<file path="src/rtl/b_block_remap_engine_if.sv">
// SRAM-side bus of the B-operand block remap engine: source read port and
// destination write port. The engine is the master; the memories are the slave.
interface b_block_remap_engine_if #(
   parameter int DataWidth = 8,
   parameter int AddrWidth = 12
);
   logic [AddrWidth-1:0] src_addr_o;
   logic [DataWidth-1:0] src_rdata_i;
   logic [AddrWidth-1:0] dst_addr_o;
   logic [DataWidth-1:0] dst_wdata_o;
   logic                 dst_we_o;

   modport master (
      output src_addr_o,
      input  src_rdata_i,
      output dst_addr_o,
      output dst_wdata_o,
      output dst_we_o
   );

   modport slave (
      input  src_addr_o,
      output src_rdata_i,
      input  dst_addr_o,
      input  dst_wdata_o,
      input  dst_we_o
   );
endinterface

</file>
<file path="src/rtl/b_block_remap_engine.sv">
// Copies a row-major K x N int8 matrix into 4x4-block order for the GeMM B path.
// Define REMAP_INTRA_COL_MAJOR_EN to store each 4x4 tile column-major (transposed).
module b_block_remap_engine #(
   parameter int DataWidth     = 8,
   parameter int DataDepth     = 4096,
   parameter int AddrWidth     = (DataDepth <= 1) ? 1 : $clog2(DataDepth),
   parameter int SizeAddrWidth = 8
) (
   input  logic                     clk_i,
   input  logic                     rst_ni,
   input  logic                     start_i,
   input  logic [SizeAddrWidth-1:0] K_i,
   input  logic [SizeAddrWidth-1:0] N_i,
   b_block_remap_engine_if.master   bus,
   output logic                     busy_o,
   output logic                     done_o,
   output logic                     err_o
);
   typedef enum logic [1:0] {IDLE, RUN, DRAIN, DONE} state_e;

   localparam logic [SizeAddrWidth-1:0] SOne   = SizeAddrWidth'(1);
   localparam logic [31:0]              DepthW = 32'(DataDepth);

   state_e state_q, state_d;
   logic [SizeAddrWidth-1:0] k_q, k_d, n_q, n_d, kb_q, kb_d, nb_q, nb_d;
   logic [1:0]               fast_q, fast_d, slow_q, slow_d;
   logic                     first_q, first_d, err_q, err_d;
   logic [AddrWidth-1:0]     dst_addr_q, dst_addr_d;

   logic [31:0]          prod;
   logic                 legal, last_elem;
   logic                 fast_wrap, slow_wrap, nb_wrap, kb_wrap;
   logic [1:0]           r, c;
   logic [AddrWidth-1:0] kb_a, nb_a, n_a, r_a, c_a, blk_a, src_addr_c, dst_addr_c;

   assign prod  = 32'(K_i) * 32'(N_i);
   assign legal = (K_i != '0) && (N_i != '0) && (K_i[1:0] == 2'b00) &&
                  (N_i[1:0] == 2'b00) && (prod <= DepthW);

   // The inner counter walks columns (row-major tile) or rows (column-major tile);
   // either way the destination offset is slow*4+fast, so writes stay sequential.
`ifdef REMAP_INTRA_COL_MAJOR_EN
   assign r = fast_q;
   assign c = slow_q;
`else
   assign r = slow_q;
   assign c = fast_q;
`endif

   assign fast_wrap = (fast_q == 2'd3);
   assign slow_wrap = (slow_q == 2'd3);
   assign nb_wrap   = (nb_q == (n_q >> 2) - SOne);
   assign kb_wrap   = (kb_q == (k_q >> 2) - SOne);
   assign last_elem = fast_wrap && slow_wrap && nb_wrap && kb_wrap;

   assign kb_a  = AddrWidth'(kb_q);
   assign nb_a  = AddrWidth'(nb_q);
   assign n_a   = AddrWidth'(n_q);
   assign r_a   = AddrWidth'(r);
   assign c_a   = AddrWidth'(c);
   assign blk_a = kb_a * (n_a >> 2) + nb_a;

   assign src_addr_c = ((kb_a << 2) + r_a) * n_a + (nb_a << 2) + c_a;
   assign dst_addr_c = (blk_a << 4) + (AddrWidth'(slow_q) << 2) + AddrWidth'(fast_q);

   always_ff @(posedge clk_i or negedge rst_ni) begin
      if (!rst_ni) state_q <= IDLE;
      else         state_q <= state_d;
   end

   always_comb begin
      state_d = state_q;
      case (state_q)
         IDLE:    if (start_i && legal) state_d = RUN;
         RUN:     if (last_elem) state_d = DRAIN;
         DRAIN:   state_d = DONE;
         DONE:    state_d = IDLE;
         default: state_d = IDLE;
      endcase
   end

   always_comb begin
      busy_o          = (state_q == RUN) || (state_q == DRAIN);
      done_o          = (state_q == DONE);
      err_o           = err_q;
      bus.dst_we_o    = ((state_q == RUN) && !first_q) || (state_q == DRAIN);
      bus.src_addr_o  = (state_q == RUN) ? src_addr_c : '0;
      bus.dst_addr_o  = dst_addr_q;
      bus.dst_wdata_o = bus.src_rdata_i;
   end

   always_comb begin
      k_d        = k_q;
      n_d        = n_q;
      kb_d       = kb_q;
      nb_d       = nb_q;
      fast_d     = fast_q;
      slow_d     = slow_q;
      first_d    = first_q;
      dst_addr_d = dst_addr_q;
      err_d      = 1'b0;
      case (state_q)
         IDLE: if (start_i) begin
            if (legal) begin
               k_d     = K_i;
               n_d     = N_i;
               kb_d    = '0;
               nb_d    = '0;
               fast_d  = '0;
               slow_d  = '0;
               first_d = 1'b1;
            end else begin
               err_d = 1'b1;
            end
         end
         RUN: begin
            first_d    = 1'b0;
            dst_addr_d = dst_addr_c;
            fast_d     = fast_q + 2'd1;
            if (fast_wrap) begin
               slow_d = slow_q + 2'd1;
               if (slow_wrap) begin
                  if (nb_wrap) begin
                     nb_d = '0;
                     kb_d = kb_wrap ? '0 : kb_q + SOne;
                  end else begin
                     nb_d = nb_q + SOne;
                  end
               end
            end
         end
         default: ;
      endcase
   end

   always_ff @(posedge clk_i or negedge rst_ni) begin
      if (!rst_ni) begin
         k_q        <= '0;
         n_q        <= '0;
         kb_q       <= '0;
         nb_q       <= '0;
         fast_q     <= '0;
         slow_q     <= '0;
         first_q    <= 1'b0;
         err_q      <= 1'b0;
         dst_addr_q <= '0;
      end else begin
         k_q        <= k_d;
         n_q        <= n_d;
         kb_q       <= kb_d;
         nb_q       <= nb_d;
         fast_q     <= fast_d;
         slow_q     <= slow_d;
         first_q    <= first_d;
         err_q      <= err_d;
         dst_addr_q <= dst_addr_d;
      end
   end
endmodule

</file>
<file path="src/flat_wrapper.sv">
// flat-port wrapper written by rule: the top's interface ports become plain ports
module b_block_remap_engine_flat 
#(
   parameter int DataWidth     = 8,
   parameter int DataDepth     = 4096,
   parameter int AddrWidth     = (DataDepth <= 1) ? 1 : $clog2(DataDepth),
   parameter int SizeAddrWidth = 8
)
  (clk_i, rst_ni, start_i, K_i, N_i, busy_o, done_o, err_o, bus_src_addr_o, bus_src_rdata_i, bus_dst_addr_o, bus_dst_wdata_o, bus_dst_we_o);
  b_block_remap_engine_if #(.DataWidth(DataWidth), .AddrWidth(AddrWidth)) bus_i ();
  input  logic clk_i;
  input  logic rst_ni;
  input  logic start_i;
  input  logic [SizeAddrWidth-1:0] K_i;
  input  logic [SizeAddrWidth-1:0] N_i;
  output logic busy_o;
  output logic done_o;
  output logic err_o;
  output wire logic [$bits(bus_i.src_addr_o)-1:0] bus_src_addr_o;
  input wire logic [$bits(bus_i.src_rdata_i)-1:0] bus_src_rdata_i;
  output wire logic [$bits(bus_i.dst_addr_o)-1:0] bus_dst_addr_o;
  output wire logic [$bits(bus_i.dst_wdata_o)-1:0] bus_dst_wdata_o;
  output wire logic [$bits(bus_i.dst_we_o)-1:0] bus_dst_we_o;
  assign bus_src_addr_o = bus_i.src_addr_o;
  assign bus_i.src_rdata_i = bus_src_rdata_i;
  assign bus_dst_addr_o = bus_i.dst_addr_o;
  assign bus_dst_wdata_o = bus_i.dst_wdata_o;
  assign bus_dst_we_o = bus_i.dst_we_o;
  b_block_remap_engine #(.DataWidth(DataWidth), .DataDepth(DataDepth), .AddrWidth(AddrWidth), .SizeAddrWidth(SizeAddrWidth)) u_core (.clk_i(clk_i), .rst_ni(rst_ni), .start_i(start_i), .K_i(K_i), .N_i(N_i), .bus(bus_i), .busy_o(busy_o), .done_o(done_o), .err_o(err_o));
endmodule
</file>
<file path="config.mk">
export PLATFORM = asap7
export DESIGN_NAME = b_block_remap_engine_flat
export DESIGN_NICKNAME = d
export VERILOG_FILES = /design/src/rtl/b_block_remap_engine_if.sv /design/src/rtl/b_block_remap_engine.sv /design/src/flat_wrapper.sv
export SDC_FILE = /design/constraint.sdc
export NUM_CORES = 1
export LEC_CHECK = 0
export ABC_AREA = 1
export ABC_CLOCK_PERIOD_IN_PS = 504
export BUFFER_PORTS_ARGS = -buffer_cell BUFx2_ASAP7_75t_R
export CAP_MARGIN = 20
export CORE_MARGIN = 1
export CORE_UTILIZATION = 40
export CORNER = BC
export CTS_BUF_LIST = BUFx16f_ASAP7_75t_R
export CTS_CLUSTER_SIZE = 25
export DETAILED_ROUTE_END_ITERATION = 8
export RECOVER_POWER = 25
export REMOVE_ABC_BUFFERS = 1
export SLEW_MARGIN = 10
export SYNTH_ARGS = -nofsm -noshare
export SYNTH_HDL_FRONTEND = slang
export SYNTH_SLANG_ARGS = --single-unit
</file>
<file path="constraint.sdc">
# times in ps, capacitances in fF
create_clock -name clk_i -period 504 [get_ports clk_i]
set_input_delay 50.4 -clock clk_i [delete_from_list [all_inputs] [get_ports clk_i]]
set_output_delay 50.4 -clock clk_i [all_outputs]
set_load 0.5 [all_outputs]
</file>
After elaboration in Yosys (flattened, before gate mapping)

Index checks and enable logic that the tools add are counted.

Register bits: 52
Latch bits: 0
Bits in writable memories: 0
Bits in read-only memories: 0
Input port bits: 27
Output and inout bits: 36
Memories: 0

Add/subtract/negate cells: 12
$mul: 3
Divide/modulo/power cells: 0
Order comparisons: 1
Equal/unequal tests: 14
Shift-type cells: 0
Muxes and demuxes: 26
Bitwise gates (word level): 0
Reduce and logical (&&, ||, !) cells: 24

Operators with widths:

| kind                                                                    | count |
|---|---|
| 8-bit 2-to-1 mux                                                        | 9 |
| 8-bit one-hot mux with 2 select lines                                   | 2 |
| 12-bit by 2-bit adder with 12-bit output                                | 2 |
| 8-bit by 1-bit adder with 8-bit output, second input constant           | 2 |
| 8-bit == test                                                           | 2 |
| 16-bit by 13-bit <= comparator with 1-bit output, second input constant | 1 |
| 8-bit by 8-bit multiplier with 16-bit output                            | 1 |
| 8-bit nonzero test                                                      | 2 |
| 6-bit by 1-bit subtractor with 7-bit output, second input constant      | 2 |
| 12-bit by 10-bit adder with 12-bit output                               | 1 |
| 12-bit by 4-bit adder with 12-bit output                                | 1 |
| 12-bit by 8-bit multiplier with 12-bit output                           | 1 |
| 12-bit 2-to-1 mux                                                       | 1 |
| 2-bit by 1-bit inequality test with 1-bit output, second input constant | 6 |
| 10-bit by 2-bit adder with 11-bit output                                | 1 |
| 2-bit 2-to-1 mux                                                        | 5 |
| 1-bit logical AND                                                       | 9 |
| 8-bit adder                                                             | 1 |
| 2-bit == test, second input constant                                    | 4 |
| 8-bit by 6-bit multiplier with 8-bit output                             | 1 |
| 2-bit one-hot mux with 2 select lines                                   | 2 |
| 2-bit one-hot mux with 4 select lines                                   | 1 |
| 2-bit logical NOT                                                       | 3 |
| 3-bit AND reduction                                                     | 2 |
| 12 further kinds                                                        | 18 |

Depth between registers and ports, before layout

Gate-level depths: netlist of the first run.

Word-level depth: 8
Mapped depth: 28

Least setup slack after synthesis of the first run

OpenSTA, ideal clock, no wires.

Path type: flip-flop to output port
Start: register u_core.kb_q[2]
End: output bus_src_addr_o[11]
Data arrival time: 502.1 ps
Required time: 453.6 ps
Setup slack: -48.5 ps
Stages on the path, launching flop included: 23
Buffers on the path: 2
Cell sequence: DFFASRHQNx1 BUFx2 INVx1 BUFx2 NAND2x1 FAx1 FAx1 INVx1 XOR2x2 FAx1 FAx1 INVx1 FAx1 FAx1 INVx1 FAx1 OAI22x1 OA21x2 XNOR2x2 XOR2x2 INVx1 AOI21x1 OA21x2

Longest elaborated chain between the ends: 5

RTL lines:

| element                                       | line                        | source |
|---|---|---|
| from (decl)                                   | b_block_remap_engine.sv:25  | `logic [SizeAddrWidth-1:0] k_q, k_d, n_q, n_d, kb_q, kb_d, nb_q, nb_d;` |
| from (signal assigned)                        | b_block_remap_engine.sv:150 | `kb_q <= kb_d;` |
| 10-bit by 2-bit adder with 11-bit output      | b_block_remap_engine.sv:63  | `assign src_addr_c = ((kb_a << 2) + r_a) * n_a + (nb_a << 2) + c_a;` |
| 12-bit by 8-bit multiplier with 12-bit output | b_block_remap_engine.sv:63  |  |
| 12-bit by 10-bit adder with 12-bit output     | b_block_remap_engine.sv:63  |  |
| 12-bit by 2-bit adder with 12-bit output      | b_block_remap_engine.sv:63  |  |
| 12-bit 2-to-1 mux                             | b_block_remap_engine.sv:87  | `bus.src_addr_o = (state_q == RUN) ? src_addr_c : '0;` |
| to (decl)                                     | flat_wrapper.sv:19          | `output wire logic [$bits(bus_i.src_addr_o)-1:0] bus_src_addr_o;` |

No other way between the ends.

Worst setup path in the final report of the first run

Start: register u_core.n_q[0]
End: output bus_src_addr_o[11]

Longest elaborated chain between the ends: 4

RTL lines:

| element                                       | line                        | source |
|---|---|---|
| from (decl)                                   | b_block_remap_engine.sv:25  |  |
| from (signal assigned)                        | b_block_remap_engine.sv:149 | `n_q <= n_d;` |
| 12-bit by 8-bit multiplier with 12-bit output | b_block_remap_engine.sv:63  |  |
| 12-bit by 10-bit adder with 12-bit output     | b_block_remap_engine.sv:63  |  |
| 12-bit by 2-bit adder with 12-bit output      | b_block_remap_engine.sv:63  |  |
| 12-bit 2-to-1 mux                             | b_block_remap_engine.sv:87  |  |

No other way between the ends.

==> key figures, run 1 <==
Run status
  – Status: finished, violations left
  – Failing checks: negative setup slack

Worst setup path
  – Critical Path, Cell by Cell: INVx2 -> BUFx6f -> NAND2x2 -> FAx1 -> FAx1 -> INVx1 -> FAx1 -> INVx1 -> FAx1 -> BUFx3 -> FAx1 -> FAx1 -> INVx1 -> FAx1 -> OAI22x1 -> OA21x2 -> XNOR2x2 -> XOR2x2 -> INVx2 -> AOI21x1 -> OA21x2 -> BUFx3
  – WP data required: around 450 ps
  – Critical path class: register to primary output
  – Crit path DAT: 523 ps
  – Cell mode on critical path: FAx1
  – Critical Path Source Type: register
  – CP max FO: 4
  – Worst R2R Start: u_core.n_q[3]
  – R2R depth: 19
  – Max incr delay on CP: about 47 ps
  – R2r setup slk: ~7.3 ps
  – RR Endpoint: u_core.bus.dst_addr_o[11]
  – CP endpoint kind: primary output
  – Critical-path top delay cell: FAx1

Placed design
  – Detailed placement HPWL: about 2.1 mm
  – Port Buffers: 46
  – Routability Congestion: between 0.5 and 0.6
  – Placed insts: between 1,000 and 1,500

Timing
  – Final Hold Vio Count: 0
  – Slew HR: 42.9%
  – Tmin final: between 500 and 600 ps
  – WHS: around 40 ps
  – RSZ-0062 raised after global routing: yes
  – # setup viols final: 3
  – Max Freq: 1.74 GHz
  – Period utilization: 114%
  – Max Slew Vio Count: 0
  – Clock skew: between 3 and 4 ps
  – Worst slew pin tran: 183 ps
  – Final Worst Setup Slack: -69.4 ps

Die
  – Row count: 64
  – Die height: between 15 and 20 µm
  – Die width: 19.6 µm
  – Core Box Area: roughly 300 µm²
  – Initial Util: around two fifths
  – IO Pins: 63
  – Die area: roughly 380 µm²

Yosys
  – Synth warn: 1
  – Largest family of logic cells by synthesized area: simple AND/OR/NAND/NOR gates
  – Main synth FF type: DFFASRHQNx1
  – Asr flop ratio synth: 100%
  – Yosys reg bits: 50
  – Avg Synthesized Cell Area: approximately 0.12 µm²
  – Compound-Gate Fraction of Synth Area: about 15%
  – Netlist cell types: about 40
  – Simple-gate share of the synthesized area: between 30% and 40%
  – Area of the mapped netlist: ~120 µm²
  – Xor/xnor share of the synthesized area: around 16%
  – Post-Syn Instances: 1,042
  – Fraction of the mapped netlist area in adder cells: 13.5%
  – Post-synthesis sequential area ratio: approximately 15%

Pwr
  – Clock power frac: under 10%
  – Switching power: 869 µW
  – Cell area power density: ~12,000 nW/µm²
  – Power, Total: around 1.9 mW
  – VDD IR max: 3440 µV
  – Comb pwr share: around four fifths
  – Sequential share of power: 12.2%
  – Lkg Pwr: 109 nW
  – Pint: 986 µW
  – Switch share: roughly 47%

GRT
  – GR Util All Layers: 7.92%
  – GRT Residual Overflow: 0
  – First-pass GRT wire length: 4.00 mm
  – Largest net degree at the start of global routing: 51
  – Vias in the first global route: between 8,000 and 9,000

CTS
  – Hold Buf Count CTS: 0
  – Reg clk slew, reported paths: roughly 11 ps
  – Worst skew pair latency: 35 ps
  – Clock Path Buffers: 2
  – CTS tree: done
  – Clock root cell: BUFx16f
  – Num CTS Buffers: 5
  – H-tree depth: 2
  – Clock sink count: 50

Final layout
  – Area grow syn2layout: 21.8%
  – Layout Nets: approximately 1,400
  – # diodes: 0
  – Share of cells above drive strength 1: 40.6%
  – Fin cells: 1,413
  – Commonest cells after routing, fill and taps aside: 181 x BUFx3, 166 x INVx1, 129 x NOR2x1
  – Filler Cells Inserted: around 1,600
  – Commonest non-fill, non-tap cell in the layout: BUFx3
  – Layout Utilization: 49.7%

Hold path
  – Hold Path Class: input pin to register
  – Sink of the worst hold path: u_core.k_q[2]
  – Worst hold path cell count: 3
  – HP Start: K_i[2]

Route
  – Post-DRT Antenna Nets: 0
  – Vias per cell: 6.15
  – WL final: 2.44 mm
  – Routed vias: 8,687
  – DR WL/cell: between 1.5 and 2 µm
  – DRC Markers: 0
  – Drt first pass iters: 3
  – Starting DRC count in detailed routing: ~130

Flow run
  – Max-Cap Viols: 0
## how the worst max path moves through the flow
| stage | slack [ps] | end | start | cells after the start |
|---|---|---|---|---|
| after floorplan | -56 | u_core.kb_q[4] | N_i[7] | 24 |
| after global placement | -34 | bus_src_addr_o[11] | u_core.n_q[0] | 21 |
| after detailed placement | -41 | bus_src_addr_o[11] | u_core.n_q[1] | 21 |
| after CTS | -78 | bus_src_addr_o[11] | u_core.kb_q[2] | 21 |
| after global routing | -90 | bus_src_addr_o[11] | u_core.n_q[1] | 22 |
| final | -69 | bus_src_addr_o[11] | u_core.n_q[0] | 22 |
## timing repair
| item | CTS | global route |
|---|---|---|
| endpoints found under the setup margin | 4 | 40 |
| endpoints found under the hold margin | 0 | 0 |
| pin swaps | 24 | 90 |
| gates cloned | 0 | 1 |
| setup buffers | 10 | 11 |
| resized for setup | 8 | 72 |
## state kept, by name, summed over array words and instances (netlist names)
signal / cells
u_core.err_o: 1
u_core.kb_q: 8
u_core.state_q: 2
u_core.first_q: 1
u_core.k_q: 6
u_core.nb_q: 8
u_core.bus.dst_addr_o: 12
u_core.n_q: 8
u_core.r: 2
u_core.c: 2
## cell families (layout without fill, tap and decap cells)
| family | after synthesis | after routing |
|---|---|---|
| compound gates | 168 | 168 |
| xor+xnor | 120 | 120 |
| fa+ha+maj | 84 | 84 |
| buf+inv | 235 | 429 |
| flops | 50 | 50 |
| other cells | 1 | 50 |
| simple gates | 384 | 384 |
## power by group through the flow
stage                     Sequential [mW]  Clock, mW  Combinational [mW]
after floorplan                     0.247          0                1.03
after global placement              0.228          0                1.41
after detailed placement            0.228          0                1.41
after CTS                           0.226      0.158                1.42
after global routing                0.230      0.163                1.54
final                               0.226      0.157                1.47
## Yosys cell counts (2+ instances only)
cell         number  share of area [%]
DFFASRHQNx1      50                 15
OA21x2           17                1.4
BUFx12f           3               0.64
OAI21x1          50                4.7
XNOR2x2          16                2.1
NOR2x1          129                9.1
AO21x2            5               0.41
AND2x2           80                5.7
XOR2x2          101                 13
OR2x2             3               0.21
BUFx2            42                2.5
BUFx6f            3               0.35
INVx2             9               0.43
NOR3x1            3               0.39
BUFx3             3               0.21
AOI22x1           4               0.47
AO32x1           10               0.94
FAx1             77                 13
AO21x1           40                2.8
XOR2x1            2               0.28
INVx1           172                6.1
OR3x1             2               0.14
NAND3x1          14                1.8
NAND2x1         100                7.1
OA211x2           2               0.19
AOI21x1          38                3.6
AND3x1           25                1.8
MAJx2             7               0.74
NAND2x2          13                1.5
OR4x1             4               0.33
NAND3x2           8                1.9
## critical path, delay by kind of cell (launching register included)
family,cells,cell delay [ps]
compound gates,4,64
flops,1,45
simple gates,1,9
xor+xnor,2,49
buf+inv,8,109
fa+ha+maj,7,211
## routing by layer
| metal | vias up | GRT usage, % | routed length, µm |
|---|---|---|---|
| M1 | 3425 | - | - |
| M2 | 4972 | 19.7 | 1020 |
| M3 | 258 | 16.3 | 1240 |
| M4 | 24 | 1.25 | 151 |
| M5 | 8 | 0.964 | 28 |
| M6 | 0 | 0.164 | 3 |
| M7 | - | 0 | 0 |
## metrics by stage
step	area (µm²)	setup slack [ps]	setup TNS [ps]
after detailed placement	143	-40.6	-841
after global placement	143	-34.5	-681
after global routing	150	-89.7	-231
after CTS	146	-77.8	-146
final	150	-69.4	-124
after floorplan	121	-56.5	-1418
## final cells by class
cell class                      count  area (µm²)  share of cell area, %
Multi-Input combinational cell    756        92.8                   61.7
Tap cell                          128        3.73                   2.48
Tie cell                           50        2.19                   1.45
Clock inverter                      3       0.204                  0.136
Sequential cell                    50        19.0                   12.6
Timing Repair Buffer              239        22.7                   15.1
Inverter                          182        8.22                   5.47
Clock buffer                        5        1.60                   1.07
Note: power is estimated with default switching activity, not from simulation.
==> inputs of run 2 (changes only) <==
PLACE_DENSITY = 0.69   (was not set)
SETUP_SLACK_MARGIN = 15.0   (was not set)
==> run 2 against run 1 <==
Effect of this change:
- the run still ends with negative setup slack unresolved
- highest routed layer unchanged
- worst hold slack worse by 0.46 ps
- total power is 5.7% higher
- sequential share of layout area is 0.17 points lower
- global-route usage is 0.082 points lower
- sequential power is 2% lower
- via count is 1.4% higher
- largest cell class unchanged
==> key figures, run 2 (synthesis gave the netlist of run 1 again) <==
Route
  – Post-DRT Antenna Nets: 0
  – DR WL/cell: 1.70 µm
  – DRC Markers: 0
  – Vias per cell: about 6.2
  – Starting DRC count in detailed routing: 130
  – WL final: ~2.4 mm
  – Drt first pass iters: 4
  – Routed vias: 8,807

Worst setup path
  – Max incr delay on CP: ~45 ps
  – CP max FO: 3
  – Buf/Inv on CP: 6
  – Cell depth of the worst setup path: 21
  – R2R depth: 19
  – Critical Path Source Type: register
  – Critical-path top delay cell: DFFASRHQNx1
  – Critical Path, Cell by Cell: INVx2 -> NAND2x2 -> FAx1 -> INVx1 -> FAx1 -> AND2x2 -> FAx1 -> FAx1 -> INVx1 -> FAx1 -> FAx1 -> INVx1 -> FAx1 -> OAI22x1 -> OA21x2 -> XNOR2x2 -> XOR2x2 -> INVx2 -> AOI21x1 -> OA21x2 -> BUFx3
  – Cell mode on critical path: FAx1
  – WP data required: between 400 and 500 ps
  – Critical path class: register to primary output
  – Critical path's top delay family: adder cells
  – CP endpoint kind: primary output
  – Crit path DAT: 521 ps

CTS
  – Clock root cell: BUFx16f
  – Clock sink count: 50
  – Worst skew pair latency: approximately 34 ps
  – CTS tree: done
  – Reg clk slew, reported paths: between 10 and 15 ps
  – H-tree depth: 2
  – Clock Path Buffers: 2
  – Num CTS Buffers: 5

Timing
  – Max Slew Vio Count: 0
  – Tmin final: roughly 570 ps
  – Slew HR: ~43%
  – Clock skew: approximately 2.6 ps
  – Worst slew pin tran: 182 ps
  – Period utilization: 113%
  – Final Worst Setup Slack: -67.1 ps
  – Final Hold Vio Count: 0
  – Max Freq: 1.75 GHz
  – WHS: a little under 40 ps
  – RSZ-0062 raised after global routing: yes
  – # setup viols final: 3
  – Setup TNS: -111 ps

GRT
  – GR Util All Layers: ~7.8%
  – Largest net degree at the start of global routing: 51
  – First-pass GRT wire length: roughly 4.0 mm
  – GRT Residual Overflow: 0
  – Vias in the first global route: 8,513

Placed design
  – Place WS: -40.1 ps
  – Port Buffers: 46
  – DP Area: around 140 µm²
  – Detailed placement HPWL: between 2 and 2.5 mm
  – Routability Congestion: between 0.5 and 0.6

Flow run
  – Max-Cap Viols: 0

Final layout
  – Max FFs per register: 12
  – Layout Nets: about 1,400
  – Final instance area: 152 µm²
  – Commonest non-fill, non-tap cell in the layout: BUFx3
  – # diodes: 0
  – Area grow syn2layout: 23.5%
  – Share of cells above drive strength 1: 42.0%
  – Commonest cells after routing, fill and taps aside: 195 x BUFx3, 163 x INVx1, 129 x NOR2x1

Pwr
  – Switch share: between 40% and 50%
  – Pint: ~1.1 mW
  – Power, Total: 1.96 mW
  – Lkg Pwr: approximately 110 nW
  – Comb pwr share: between 80% and 90%
  – Cell area power density: roughly 13,000 nW/µm²
  – Clock power frac: between 7 and 8%
  – VDD IR max: ~3500 µV
  – Switching power: between 800 and 900 µW
  – Sequential share of power: a little under an eighth

Run status
  – Failing checks: negative setup slack
  – Status: finished, violations left

Die
  – Initial Util: 40.8%
  – Die area: roughly 380 µm²
  – Die width: 19.6 µm
  – Core Box Area: roughly 300 µm²
  – IO Pins: between 60 and 70
  – Row count: 64
  – Die height: around 20 µm

Hold path
  – Hold Path Class: register to register
  – Worst hold path cell count: 1
run 2: cell types whose count changed in the layout (fill, tap and decap cells not counted), sizes merged:
cell,before,now
BUF,244,260
run 2: worst paths after layout:
path	from	end	slack, ps
setup / recovery	u_core.kb_q[2]	bus_src_addr_o[11]	-67
hold / removal	u_core.bus.dst_addr_o[0]	u_core.bus.dst_addr_o[0]	40
setup reg to reg	u_core.kb_q[4]	u_core.bus.dst_addr_o[11]	13
hold reg to reg	u_core.bus.dst_addr_o[0]	u_core.bus.dst_addr_o[0]	40
max in group asynchronous	rst_ni	u_core.n_q[2]	417
min in group asynchronous	rst_ni	u_core.bus.dst_addr_o[8]	49
run 2: power groups by stage:
stage | Clock, mW | Combinational, mW | Sequential, mW
3_5_place_dp | 0 | 1.44 | 0.224
2_1_floorplan | 0 | 1.03 | 0.247
3_3_place_gp | 0 | 1.43 | 0.223
5_1_grt | 0.160 | 1.65 | 0.225
6_report | 0.155 | 1.58 | 0.222
4_1_cts | 0.157 | 1.52 | 0.222
run 2: through the flow:
stage          instances  util [%]
3_3_place_gp        1380      47.5
6_report            1429      50.4
5_1_grt             1429      50.4
3_5_place_dp        1380      47.5
4_1_cts             1414      49.3
2_1_floorplan       1038         -
run 2: metal layers:
metal | routed length [µm] | global-route usage, % | part of all wire, % | vias to the layer above
M6 | 3 | 0.164 | 0.12 | 0
M1 | - | - | - | 3457
M4 | 180 | 1.02 | 7.4 | 27
M5 | 27 | 0.995 | 1.1 | 8
M2 | 897 | 18.0 | 37 | 4957
M3 | 1320 | 17.5 | 54 | 358
M7 | 0 | 0 | 0 | -
run 2: area by class of cell:
cell class                      count  area [µm²]
Fill cell                        1565         150
Multi-Input combinational cell    756        93.2
Timing Repair Buffer              255        24.3
Sequential cell                    50        19.0
Inverter                          182        8.28
Tap cell                          128        3.73
Tie cell                           50        2.19
Clock buffer                        5        1.60
Clock inverter                      3       0.204
run 2: what timing repair did:
action / in CTS / in global routing
pin swaps: 46 / 34
hold endpoints to repair: 0 / 0
hold buffers: 0 / 0
setup buffers: 25 / 15
cloned: 1 / 0
setup endpoints to repair: 21 / 38
resized for setup: 36 / 46
==> inputs of run 3 (changes only) <==
CTS_BUF_LIST = BUFx4_ASAP7_75t_R BUFx8_ASAP7_75t_R   (was BUFx16f_ASAP7_75t_R)
==> run 3 against run 2 <==
Effect of this change:
- non-clock buffer count decreased by 22
- core utilization down 1.2 points
- combinational power shrank 4%
- the flow still finishes with violations (negative setup slack)
- first-iteration DRC count rose by 24%
- register-to-register slack barely moved
- largest power group unchanged
==> key figures, run 3 (synthesis gave the netlist of run 1 again) <==
Run status
  – Status: finished, violations left
  – Failing checks: negative setup slack

Timing
  – RSZ-0062 raised after global routing: yes
  – Tmin final: around 590 ps
  – Final Hold Vio Count: 0
  – Slew HR: between 40% and 50%
  – Worst slew pin tran: roughly 190 ps
  – # setup viols final: 3
  – Clock skew: about 3.6 ps
  – Final Worst Setup Slack: -83.0 ps
  – Period utilization: 116%
  – Max Freq: around 1.7 GHz
  – Max Slew Vio Count: 0

Final layout
  – Commonest cells after routing, fill and taps aside: 179 x BUFx3, 164 x INVx1, 129 x NOR2x1
  – Max FFs per register: 12
  – Share of cells above drive strength 1: between 40% and 50%
  – Area grow syn2layout: 20.6%
  – # diodes: 0
  – Final instance area: about 150 µm²
  – Commonest non-fill, non-tap cell in the layout: BUFx3
  – Filler Cells Inserted: approximately 1,600
  – Layout Nets: about 1,400

Worst setup path
  – Critical path class: register to primary output
  – Critical Path, Cell by Cell: INVx2 -> BUFx4f -> NAND2x1 -> FAx1 -> FAx1 -> INVx1 -> FAx1 -> INVx1 -> FAx1 -> BUFx3 -> FAx1 -> FAx1 -> INVx1 -> FAx1 -> OAI22x1 -> OA21x2 -> XNOR2x2 -> XOR2x2 -> INVx2 -> AOI21x1 -> OA21x2 -> BUFx3
  – R2R depth: 19
  – Crit path DAT: about 540 ps
  – Cell depth of the worst setup path: 22
  – Max incr delay on CP: 48 ps
  – Worst R2R Start: u_core.n_q[4]
  – Critical path's top delay family: adder cells
  – Crit path capture: bus_src_addr_o[11]
  – Buf/Inv on CP: 8
  – Critical Path Source Type: register
  – CP endpoint kind: primary output
  – Crit path from: u_core.n_q[0]
  – Critical-path top delay cell: DFFASRHQNx1
  – WP data required: about 450 ps
  – CP max FO: 4
  – Cell mode on critical path: FAx1
  – R2r setup slk: between 10 and 15 ps
  – RR Endpoint: u_core.bus.dst_addr_o[11]

GRT
  – Largest net degree at the start of global routing: 51
  – M4 usage in global routing: less than 1%
  – Grt M2 use: between 10% and 20%
  – GRT Residual Overflow: 0
  – Vias in the first global route: 8,399
  – GR Util All Layers: around 7.7%
  – Top Usage Layer GRT: M2
  – First-pass GRT wire length: slightly below 4 mm
  – GRT M3 Usage: ~17%

Route
  – Routed vias: approximately 8,700
  – Starting DRC count in detailed routing: ~160
  – DR WL/cell: between 1.5 and 2 µm
  – Vias per cell: around 6
  – DRC Markers: 0
  – Drt first pass iters: 4
  – WL final: about 2.4 mm
  – Post-DRT Antenna Nets: 0

Pwr
  – Lkg Pwr: approximately 110 nW
  – VDD IR max: 3400 µV
  – Cell area power density: roughly 12,000 nW/µm²

CTS
  – Hold Buf Count CTS: 0
  – Worst skew pair latency: about 46 ps
  – Clock sink count: 50
  – Clock root cell: BUFx4
  – Clock Path Buffers: 2
  – Num CTS Buffers: 5
  – H-tree depth: 2
  – CTS tree: done
  – Reg clk slew, reported paths: ~23 ps

Placed design
  – Routability Congestion: between 0.5 and 0.6
  – Detailed placement HPWL: a little over 2 mm
  – Port Buffers: 46
  – DP Area: between 100 and 150 µm²
  – Place WS: -40.1 ps

Die
  – Die area: around 380 µm²
  – IO Pins: 63
  – Core Box Area: between 300 and 400 µm²
  – Initial Util: 40.8%
  – Row count: 64
  – Die width: just under 20 µm
  – Die height: about 20 µm

Flow run
  – Max-Cap Viols: 0

Hold path
  – Hold Path Class: input pin to register
[run 3: changes by cell type in the layout (fill, tap and decap cells not counted), moves of 3 or more]
cell,change
BUFx3,-16
AND2x2,+10
AND2x4,-10
BUFx6f,-9
NAND3x1,-8
NAND3x2,+8
BUFx4,+6
BUFx16f,-5
NAND2x1,+5
NAND2x2,-5
BUFx2,+3
[run 3: area by class of cell]
| cell class | count | area [µm²] | share of cell area [%] |
|---|---|---|---|
| well taps | 128 | 3.73 | 2.51 |
| clock buffers | 6 | 0.612 | 0.411 |
| clock inverters | 2 | 0.160 | 0.108 |
| tie cells | 50 | 2.19 | 1.47 |
| multi-input cells | 756 | 93.4 | 62.7 |
| repair buffers | 233 | 21.6 | 14.5 |
| inverters | 182 | 8.25 | 5.54 |
| flip-flops and latches | 50 | 19.0 | 12.7 |
[run 3: metal layers]
layer	wire [µm]	vias to the layer above
M1	-	3409
M2	890	4885
M3	1260	327
M4	182	25
M5	28	8
M6	3	0
M7	0	-
[run 3: stage by stage]
step                      std cells  util, %  hold slack [ps]  total power, mW  setup TNS, ps
final                          1407     49.3             29.3             1.81           -159
after global routing           1407     49.3             27.1             1.89           -247
after CTS                      1396     48.1             27.6             1.75           -166
after detailed placement       1380     47.5             39.9             1.66           -769
after global placement         1380     47.5             39.7             1.65           -605
after floorplan                1038        -             33.5             1.28          -1418
[run 3: what timing repair did]
action,in CTS,in global routing
resized for setup,20,32
pin swaps,10,33
setup buffers,8,10
cloned,0,1
endpoints found under the setup margin,5,34
[run 3: worst min-delay path by stage]
stage,end,start,depth (start not counted)
after floorplan,u_core.bus.dst_addr_o[0],rst_ni,0
after detailed placement,u_core.bus.dst_addr_o[0],u_core.bus.dst_addr_o[0],1
final,u_core.err_o,start_i,3
after CTS,u_core.err_o,start_i,3
after global placement,u_core.bus.dst_addr_o[0],u_core.bus.dst_addr_o[0],1
after global routing,u_core.err_o,start_i,3
[run 3: worst reg2reg max path: stages, from the launching register on]
cell and delay [ps]:
DFFASRHQNx1 57, INVx2 16, BUFx6f 17, NAND2x2 9, FAx1 42, BUFx3 20
BUFx6f 13, XOR2x2 25, XNOR2x2 25, XOR2x2 25, FAx1 29, BUFx3 18
FAx1 20, FAx1 26, FAx1 22, XOR2x2 29, XOR2x2 24, XOR2x2 24
XOR2x2 23, AO21x1 13
[run 3: power by group]
group / total [mW] / switching (mW) / internal, mW
clock: 0.0833 / 0.0523 / 0.0310
combinational: 1.51 / 0.778 / 0.730
sequential: 0.220 / 0.0412 / 0.179
total: 1.81 / 0.871 / 0.940
